## src/rtl/order_arbiter.sv

```systemverilog
// Round-robin order arbiter with a windowed rate limit and a one-cycle registered
// output stage carrying the granted order word to the formatter.
module order_arbiter #(
  parameter int NUM_REQ = 4,
  parameter int ORDER_W = 64,
  localparam int SRC_W  = $clog2(NUM_REQ)
) (
  input  logic                       clk,
  input  logic                       reset,
  input  logic [NUM_REQ-1:0]         req_valid,
  input  logic [NUM_REQ*ORDER_W-1:0] req_order,
  output logic [NUM_REQ-1:0]         req_ready,
  input  logic                       cfg_enable,
  input  logic [NUM_REQ-1:0]         cfg_mask,
  input  logic [7:0]                 cfg_max_per_window,
  input  logic [15:0]                cfg_window_len,
  output logic [ORDER_W-1:0]         approved_order,
  output logic                       approved_valid,
  output logic [SRC_W-1:0]           approved_src,
  output logic                       throttled,
  output logic [31:0]                total_issued
);

  logic [SRC_W-1:0]   ptr_q, ptr_d;
  logic [15:0]        wcnt_q, wcnt_d;
  logic [7:0]         icnt_q, icnt_d;
  logic [31:0]        total_q, total_d;
  logic [ORDER_W-1:0] ord_q, ord_d;
  logic [SRC_W-1:0]   src_q, src_d;
  logic               vld_q, vld_d;

  logic [NUM_REQ-1:0] eligible;
  logic [SRC_W-1:0]   gnt_idx;
  logic               found;
  logic               grant;
  logic               thr_en;
  logic               thr;
  logic               wrap;

  // Throttle compares with >= so lowering the limit below the running count bites at once.
  assign thr_en = (cfg_max_per_window != 8'd0) && (cfg_window_len != 16'd0);
  assign thr    = thr_en && (icnt_q >= cfg_max_per_window);
  assign wrap   = wcnt_q >= (cfg_window_len - 16'd1);

  assign eligible = req_valid & ~cfg_mask;

  always_comb begin
    gnt_idx = '0;
    found   = 1'b0;
    for (int i = 0; i < NUM_REQ; i++) begin
      if (!found && eligible[ptr_q + SRC_W'(i)]) begin
        found   = 1'b1;
        gnt_idx = ptr_q + SRC_W'(i);
      end
    end
  end

  assign grant     = !reset && cfg_enable && !thr && found;
  assign req_ready = grant ? (NUM_REQ'(1) << gnt_idx) : '0;

  always_comb begin
    ptr_d   = ptr_q;
    total_d = total_q;
    ord_d   = ord_q;
    src_d   = src_q;
    vld_d   = grant;
    if (grant) begin
      ptr_d   = gnt_idx + SRC_W'(1);
      total_d = total_q + 32'd1;
      ord_d   = req_order[gnt_idx*ORDER_W +: ORDER_W];
      src_d   = gnt_idx;
    end
  end

  // A grant landing on the wrap cycle is the first of the new window.
  always_comb begin
    wcnt_d = '0;
    icnt_d = '0;
    if (thr_en) begin
      if (wrap) begin
        wcnt_d = '0;
        icnt_d = grant ? 8'd1 : 8'd0;
      end else begin
        wcnt_d = wcnt_q + 16'd1;
        icnt_d = icnt_q + (grant ? 8'd1 : 8'd0);
      end
    end
  end

  always_ff @(posedge clk or posedge reset) begin
    if (reset) begin
      ptr_q   <= '0;
      wcnt_q  <= '0;
      icnt_q  <= '0;
      total_q <= '0;
      ord_q   <= '0;
      src_q   <= '0;
      vld_q   <= 1'b0;
    end else begin
      ptr_q   <= ptr_d;
      wcnt_q  <= wcnt_d;
      icnt_q  <= icnt_d;
      total_q <= total_d;
      ord_q   <= ord_d;
      src_q   <= src_d;
      vld_q   <= vld_d;
    end
  end

  assign approved_order = ord_q;
  assign approved_valid = vld_q;
  assign approved_src   = src_q;
  assign throttled      = thr;
  assign total_issued   = total_q;

endmodule

```

## config.mk

```make
export PLATFORM = asap7
export DESIGN_NAME = order_arbiter
export DESIGN_NICKNAME = d
export VERILOG_FILES = /design/src/rtl/order_arbiter.sv
export SDC_FILE = /design/constraint.sdc
export NUM_CORES = 1
export LEC_CHECK = 0
export BUFFER_PORTS_ARGS = -buffer_cell BUFx2_ASAP7_75t_R
export CAP_MARGIN = 5
export CORE_MARGIN = 1
export CORE_UTILIZATION = 55
export CORNER = BC
export DETAILED_ROUTE_END_ITERATION = 8
export GPL_ROUTABILITY_DRIVEN = 0
export PLACE_DENSITY = 0.89
export SYNTH_ARGS = -nofsm -noshare
export SYNTH_HDL_FRONTEND = slang
export SYNTH_SLANG_ARGS = --single-unit
```

## constraint.sdc

```tcl
# times in ps, capacitances in fF
create_clock -name clk -period 1710 [get_ports clk]
set_clock_uncertainty 10 [all_clocks]
set_input_delay 342 -clock clk [delete_from_list [all_inputs] [get_ports clk]]
set_output_delay 342 -clock clk [all_outputs]
set_load 2 [all_outputs]
```

# Word-level counts from Yosys, hierarchy flattened
# Index checks and enable logic that the tools add are counted.
# op_classes
mux	22
n_reduce_logical	15
bitwise_logic	2
n_eq_ne	0
multipliers	0
n_addsub	8
shifts	2
div	0
n_lt_le_gt_ge	6
# ops
operator	n
$shiftx 256x9->64	1
$add 32x1->32 const B	1
$mux 16	2
$add 16x1->16 const B	1
$ge 16x16->1	1
$mux 8	2
$reduce_bool 16->1	1
$sub 16x1->16 const B	1
$lt 2x3->1 const B	4
$mux 1	9
$add 8x1->8	1
$bmux 1 s2	4
$ge 8x8->1	1
$logic_and 1x1->1	8
$mux 2	4
$reduce_bool 8->1	1
$logic_not 1->1	5
$add 2x1->2 const B	2
$add 2x2->2 const B	2
$and 4x4->4	1
$mux 4	1
$not 4->4	1
$shl 1x2->4 const A	1
# word_totals
romBits	0
reg_bits	125
memories	0
latch_bits	0
word_cells	62
ram_bits	0
output_inout_bits	104

# Depth between registers and ports, before layout
# Gate-level depths: netlist of run 1.
# logic_depth
ltp_word	19
depth_mapped	11
ltp_nobuf	9

# Least setup slack after synthesis of run 1
# OpenSTA, ideal clock, no wires.
# synth_timing
path_kind	input to output
from	input reset
to	output req_ready[0]
cell_stages	7
setup_slack_ps	621.3
arrival_time_ps	736.7
t_required_ps	1358.0
cell_sequence	INVx1 -> NAND2x1 -> NOR2x1 -> OAI21x1 -> INVx1 -> BUFx2 -> AND3x1
# synth_between
elab_chain_len	5
# synth_rtl
item	line	source
start, declared	9	input logic reset,
$logic_not 1->1 (no source line)	-	
$logic_and 1x1->1 (3 in series)	58	assign grant = !reset && cfg_enable && !thr && found;
$mux 4	59	assign req_ready = grant ? (NUM_REQ'(1) << gnt_idx) : '0;
end, declared	12	output logic [NUM_REQ-1:0] req_ready,
# No other way between the ends.

# Worst setup path in the final report of run 1
# layout_timing
from	input cfg_window_len[2]
to	output req_ready[1]
# layout_between
elab_chain_len	7
# layout_rtl
item	line	source
start, declared	16	input logic [15:0] cfg_window_len,
$reduce_bool 16->1	41	assign thr_en = (cfg_max_per_window != 8'd0) && (cfg_window_len != 16'd0);
$logic_and 1x1->1	41	
$logic_and 1x1->1	42	assign thr = thr_en && (icnt_q >= cfg_max_per_window);
$logic_not 1->1	58	
$logic_and 1x1->1 (2 in series)	58	
$mux 4	59	
# No other way between the ends.

==> run summary, run 1 <==
Worst Path Class, Setup: primary input to primary output
Cell variety after synth: 38
Core Region: 224 um^2
Max VDD drop: 1.58 mV
DRC: 0
Final Core Density: 74.2%
GRT overflow: 0
Post-Syn Area: 126 um^2
Area Overhead vs Synth: 31.8%
Sequential fraction of the synthesis area: 37.7%
Arr. time, crit path: 766 ps
RSZ-0062 raised after global routing: no
Antenna-violating nets left: 0
Tot GR Track Use: 14.3%
CP cell instances: BUFx2 -> OR4x1 -> OR3x2 -> OR4x1 -> NAND2x2 -> OAI21x1 -> INVx2 -> AND3x1 -> BUFx2
Slew Viols, Final: 0
Crit path largest cell delay: 119 ps
Slowest cell on crit path: INVx2
Startpoint Class: primary input
Routed length per instance: 2.31 um
Synth Instances: 969
Die Wd: 17.1 um
Final nets: 1,730
Buffers on Ports: 394
Total CTS buffers: 17
Yosys Warn Count: 1
Worst Hold Class: flip-flop to flip-flop
Top-count cell post-synth: AND3x1
Row cnt: 55
Root buf cell: BUFx4
Die Area: 293 um^2
# clock sinks: 125
First-pass GRT wire length: 5.48 mm
Number of H-tree levels: 4
Final Hold Fails: 0
Top-area cell type share of the netlist area: 37.7%
CP Max Fanout: 62
Crit path max-delay family: simple AND/OR/NAND/NOR gates
DR WL M4: 573 um
# setup viols final: 0
DR iter-0 viols: 361
R2R setup slack: 1256 ps
Crit. End Element: primary output
MaxCap Viol Count: 0
Die Ht: 17.1 um
Top-level I/O count: 395
CTS tree: built
Largest net degree at the start of global routing: 121
Clock Latency Late Sink: 63 ps
Pwr/cell area: 3380 nW/um^2
Final Power: 0.561 mW
Drt first pass iters: 4
Final period util: 65.4%
Fillers: 1,140
Post-route setup slack: 592 ps
Largest area contributor in the netlist: DFFASRHQNx1
Wire length on M2: 1.14 mm
Pre-CTS setup slack: 602 ps
Main synth FF type: DFFASRHQNx1
Most instantiated cells after synthesis: 211 x AND3x1, 125 x DFFASRHQNx1, 123 x INVx1, 72 x BUFx2, 69 x OA21x2
Xor/xnor share of the synthesized area: 6.77%
Buffers from clock root to sink, at most: 2
Share of cells above drive strength 1: 44.3%
Drt total wl: 3.62 mm
Status: finished, final reports clean
Syn_area_per_cell: 0.130 um^2
Placed cell areas: 159 um^2
Vias/cell: 7.44
PostCTS Resize Cnt: 0
Reg clk slew, reported paths: 14 ps
CP bufs+invs: 3
Setup TNS: 0 ps
Starting density of the core: 56.3%
Largest family of logic cells by synthesized area: simple AND/OR/NAND/NOR gates
Flops & latches, synth: 125
Vias in the first global route: 10,700
Simple-gate share of the synthesized area: 32.2%
Slew headroom: 1.78%
# diodes: 0
Synth top area cells: DFFASRHQNx1 38%, AND3x1 15%, OA21x2 5.6%, OR5x1 5.6%, XNOR2x2 4.8%
Fin crit period: 1118 ps
M3 wire length: 1.62 mm
Via count: 11,600
Worst Path Required: 1358 ps
Half-perimeter wire length after placement: 2.73 mm
F_max: 895 MHz
Setup bufs post-CTS: 0
Slew @ Worst Pin: 314 ps
Hold Buf Count CTS: 0
Leakage: 90.1 nW
Post-synth ARST share: 100%
Adder-cell share of the synthesized area: 0.417%
Fin area: 166 um^2
Compound-Gate Fraction of Synth Area: 14.2%
## cell usage in the layout, fill, tap and decap left out, types with 17 or more instances in the layout
| master | instances |
|---|---|
| AND2x2 | 44 |
| XNOR2x2 | 38 |
| DFFASRHQNx1 | 125 |
| TIEHIx1 | 125 |
| OR4x1 | 24 |
| AO222x2 | 17 |
| BUFx2 | 394 |
| INVx1 | 121 |
| OA21x2 | 69 |
| AND3x1 | 211 |
| NAND2x1 | 28 |
| OR3x1 | 33 |
| AO21x1 | 23 |
| OR5x1 | 60 |
| OAI21x1 | 17 |
## cells by family (layout without fill, tap and decap cells)
logic type      after synthesis  count (layout)
flops                       125             125
simple gates                433             433
buf+inv                     198             557
other cells                   1             125
compound gates              155             155
xor+xnor                     53              53
fa+ha+maj                     4               4
## stage by stage
| step | cells | hold slack (ps) |
|---|---|---|
| after floorplan | 1093 | 32.4 |
| after global placement | 1529 | 35.0 |
| after detailed placement | 1530 | 35.5 |
| after CTS | 1562 | 35.8 |
| after global routing | 1562 | 37.9 |
| final | 1562 | 35.1 |
## layout make-up
type / instances / area [um^2] / share of cell area (%)
Tie cell: 125 / 5.47 / 3.30
Tap cell: 110 / 3.21 / 1.93
Timing Repair Buffer: 402 / 29.7 / 17.9
Clock buffer: 17 / 3.37 / 2.03
Multi-Input combinational cell: 645 / 67.6 / 40.7
Inverter: 123 / 5.42 / 3.27
Sequential cell: 125 / 47.4 / 28.6
Clock inverter: 15 / 3.78 / 2.28
## path summary, 6_finish.rpt
check                                     end  cells after the start         startpoint
max                              req_ready[1]                      9  cfg_window_len[2]
min                          total_issued[21]                      1   total_issued[21]
max reg2reg                          ptr_q[0]                      8          icnt_q[0]
min reg2reg                  total_issued[21]                      1   total_issued[21]
max in group asynchronous    total_issued[23]                      3              reset
min in group asynchronous  approved_order[54]                      2              reset
## per-layer routing
layer | track usage [%] | vias to the layer above | share of wire [%]
M1 | - | 4261 | -
M2 | 31.7 | 5967 | 31
M3 | 26.4 | 1116 | 45
M4 | 6.32 | 274 | 16
M5 | 6.80 | 4 | 7.9
M6 | 0 | 4 | 0
M7 | 0 | - | 0
## where the power goes
group	internal [mW]	switching [mW]	leakage, nW
clock	0.0631	0.0591	4.62
sequential	0.158	0.0276	14.6
combinational	0.133	0.121	70.8
## state kept, by name, indices dropped and copies added (netlist names)
register	cells
wcnt_q	16
approved_valid	1
ptr_q	2
approved_order	64
approved_src	2
icnt_q	8
total_issued	32
Note: power is estimated with default switching activity, not from simulation.
==> run 2: changes to the inputs <==
--- a/config.mk
+++ b/config.mk
@@ -5,14 +5,15 @@
 export SDC_FILE = /design/constraint.sdc
 export NUM_CORES = 1
 export LEC_CHECK = 0
+export ABC_AREA = 1
 export BUFFER_PORTS_ARGS = -buffer_cell BUFx2_ASAP7_75t_R
 export CAP_MARGIN = 5
 export CORE_MARGIN = 1
-export CORE_UTILIZATION = 55
+export CORE_UTILIZATION = 49
 export CORNER = BC
 export DETAILED_ROUTE_END_ITERATION = 8
 export GPL_ROUTABILITY_DRIVEN = 0
-export PLACE_DENSITY = 0.89
+export PLACE_DENSITY = 0.8
 export SYNTH_ARGS = -nofsm -noshare
 export SYNTH_HDL_FRONTEND = slang
 export SYNTH_SLANG_ARGS = --single-unit
==> constraint.sdc (replaced) <==
# times in ps, capacitances in fF
create_clock -name clk -period 910 [get_ports clk]
set_clock_uncertainty 10 [all_clocks]
set_input_delay 182 -clock clk [delete_from_list [all_inputs] [get_ports clk]]
set_output_delay 182 -clock clk [all_outputs]
set_load 2 [all_outputs]
==> run 2 against run 1 <==
Effect of this change:
- area after synthesis increased by 28%
- clock power up 98%
- routed wire length is 8.7% higher
- clock-buffer cell count rose by 5
- sequential power up 76%
==> run summary, run 2 <==
Die Wd: 20.1 um
Half-perimeter wire length after placement: 3.20 mm
F_max: 1450 MHz
Share of cells above drive strength 1: 30.4%
Max reg flops: 64
Pwr/cell area: 10,300 nW/um^2
Post-Syn Area: 161 um^2
# diodes: 0
Routed length per instance: 2.02 um
Pre-CTS setup slack: 211 ps
Syn_area_per_cell: 0.122 um^2
Final Hold Fails: 0
GRT overflow: 0
Fin area: 201 um^2
Largest net degree at the start of global routing: 81
Yosys Warn Count: 1
Placed cell areas: 195 um^2
Drt total wl: 3.93 mm
Slew Viols, Final: 0
Top-count cell post-synth: NAND2x1
Final period util: 75.7%
Post-route setup slack: 221 ps
Setup bufs post-CTS: 0
Synth top area cells: DFFASRHQNx1 30%, NAND2x1 22%, AOI21x1 13%, OAI21x1 7.2%, INVx1 4.5%
Final nets: 2,092
Total CTS buffers: 17
Hold Slack: 30.2 ps
Leakage: 109 nW
Post-synth ARST share: 100%
Max VDD drop: 4.91 mV
Cell variety after synth: 35
Final Power: 2.08 mW
Cells after DPL: 1,913
Starting density of the core: 50.0%
Worst Path Class, Setup: primary input to primary output
Sequential fraction of the synthesis area: 29.5%
Antenna-violating nets left: 0
Worst Hold Class: flip-flop to flip-flop
Slew @ Worst Pin: 255 ps
MaxCap Viol Count: 0
Area Overhead vs Synth: 25.4%
Tot GR Track Use: 11.9%
# setup viols final: 0
Worst Path Required: 718 ps
Buffers from clock root to sink, at most: 2
PostCTS Resize Cnt: 0
Reg clk slew, reported paths: 12 ps
Top-area cell type share of the netlist area: 29.5%
Vias in the first global route: 12,400
Final Non-Filler Cells: 1,946
Top-level I/O count: 395
Vias/cell: 6.46
# clock sinks: 125
Buffers on Ports: 394
Crit. End Element: primary output
DR iter-0 viols: 252
Hold Buf Count CTS: 0
Clock Latency Late Sink: 63 ps
DRC: 0
Row cnt: 66
Drt first pass iters: 4
CTS tree: built
Status: finished, final reports clean
Most frequent cells in the layout: 406 x NAND2x1, 394 x BUFx2, 175 x AOI21x1, 161 x INVx1
Final Core Density: 62.7%
Via count: 12,600
Arr. time, crit path: 497 ps
Main synth FF type: DFFASRHQNx1
Core Region: 321 um^2
Fin crit period: 689 ps
Setup TNS: 0 ps
Root buf cell: BUFx4
Flops & latches, synth: 125
Number of H-tree levels: 4
Most instantiated cells after synthesis: 408 x NAND2x1, 175 x AOI21x1, 165 x INVx1, 125 x DFFASRHQNx1, 99 x OAI21x1
Commonest non-fill, non-tap cell in the layout: NAND2x1
RSZ-0062 raised after global routing: no
CP Max Fanout: 57
Largest area contributor in the netlist: DFFASRHQNx1
First-pass GRT wire length: 6.15 mm
Slew headroom: 20.3%
Die Ht: 20.1 um
Fillers: 1,767
Die Area: 404 um^2
Synth Instances: 1,320
Startpoint Class: primary input
==> run 2: changes by cell type in the layout (fill, tap and decap cells not counted), sizes merged, moves of 34 or more <==
cell,change
AOI21,+169
NOR2,+65
OAI21,+82
INV,+43
XNOR2,-34
NAND2,+384
OR5,-59
AND3,-188
OA21,-57
==> run 2: area by class of cell <==
class	count	area [um^2]	share of cell area (%)
multi-input combinational	960	101	50.0
sequential	125	47.4	23.5
timing repair buffer	406	30.2	15.0
inverter	166	7.38	3.66
tie	125	5.47	2.71
clock buffer	22	4.36	2.16
tap	132	3.85	1.91
clock inverter	10	2.08	1.03
==> run 2: worst max-delay path, cell delays in order <==
cell and delay (ps):
BUFx2 13, NOR2x2 17, NAND2x2 22, NOR2x2 25, NAND3x2 29, OAI22x1 14, BUFx3 42, OAI21x1 33
BUFx3 56, NOR2x1 28, BUFx2 23
==> run 2: where the power goes <==
group	internal [mW]	switching [mW]	total, mW
Sequential	0.283	0.0417	0.325
Clock	0.142	0.0987	0.241
Combinational	0.545	0.969	1.51
==> run 2: worst paths after layout <==
| path | from | cells past startpoint | slack (ps) | to |
|---|---|---|---|---|
| worst max-delay path | cfg_window_len[0] | 11 | 221 | req_ready[2] |
| worst max register to register | ptr_q[0] | 14 | 429 | approved_order[14] |
| max in group asynchronous | reset | 3 | 608 | approved_order[51] |
| worst min-delay path | total_issued[8] | 1 | 30 | total_issued[8] |
| min in group asynchronous | reset | 2 | 131 | wcnt_q[9] |
| worst min register to register | total_issued[8] | 1 | 30 | total_issued[8] |
==> run 2: cells by family after synthesis <==
family | synth area share, %
flops | 29.5
fa+ha+maj | 0.327
simple gates | 35.3
other cells | 0.0272
xor+xnor | 5.12
compound gates | 22.0
buf+inv | 7.81
==> run 2: layer usage <==
metal  vias up  share of wire, %  routed length, um  global-route usage (%)
M7           -                 0                  0                       0
M5           0               6.3                249                    4.82
M2        6577                33               1280                    24.1
M3         795                47               1850                    22.8
M1        4989                 -                  -                       -
M6           0                 0                  0                       0
M4         215                14                548                    6.93
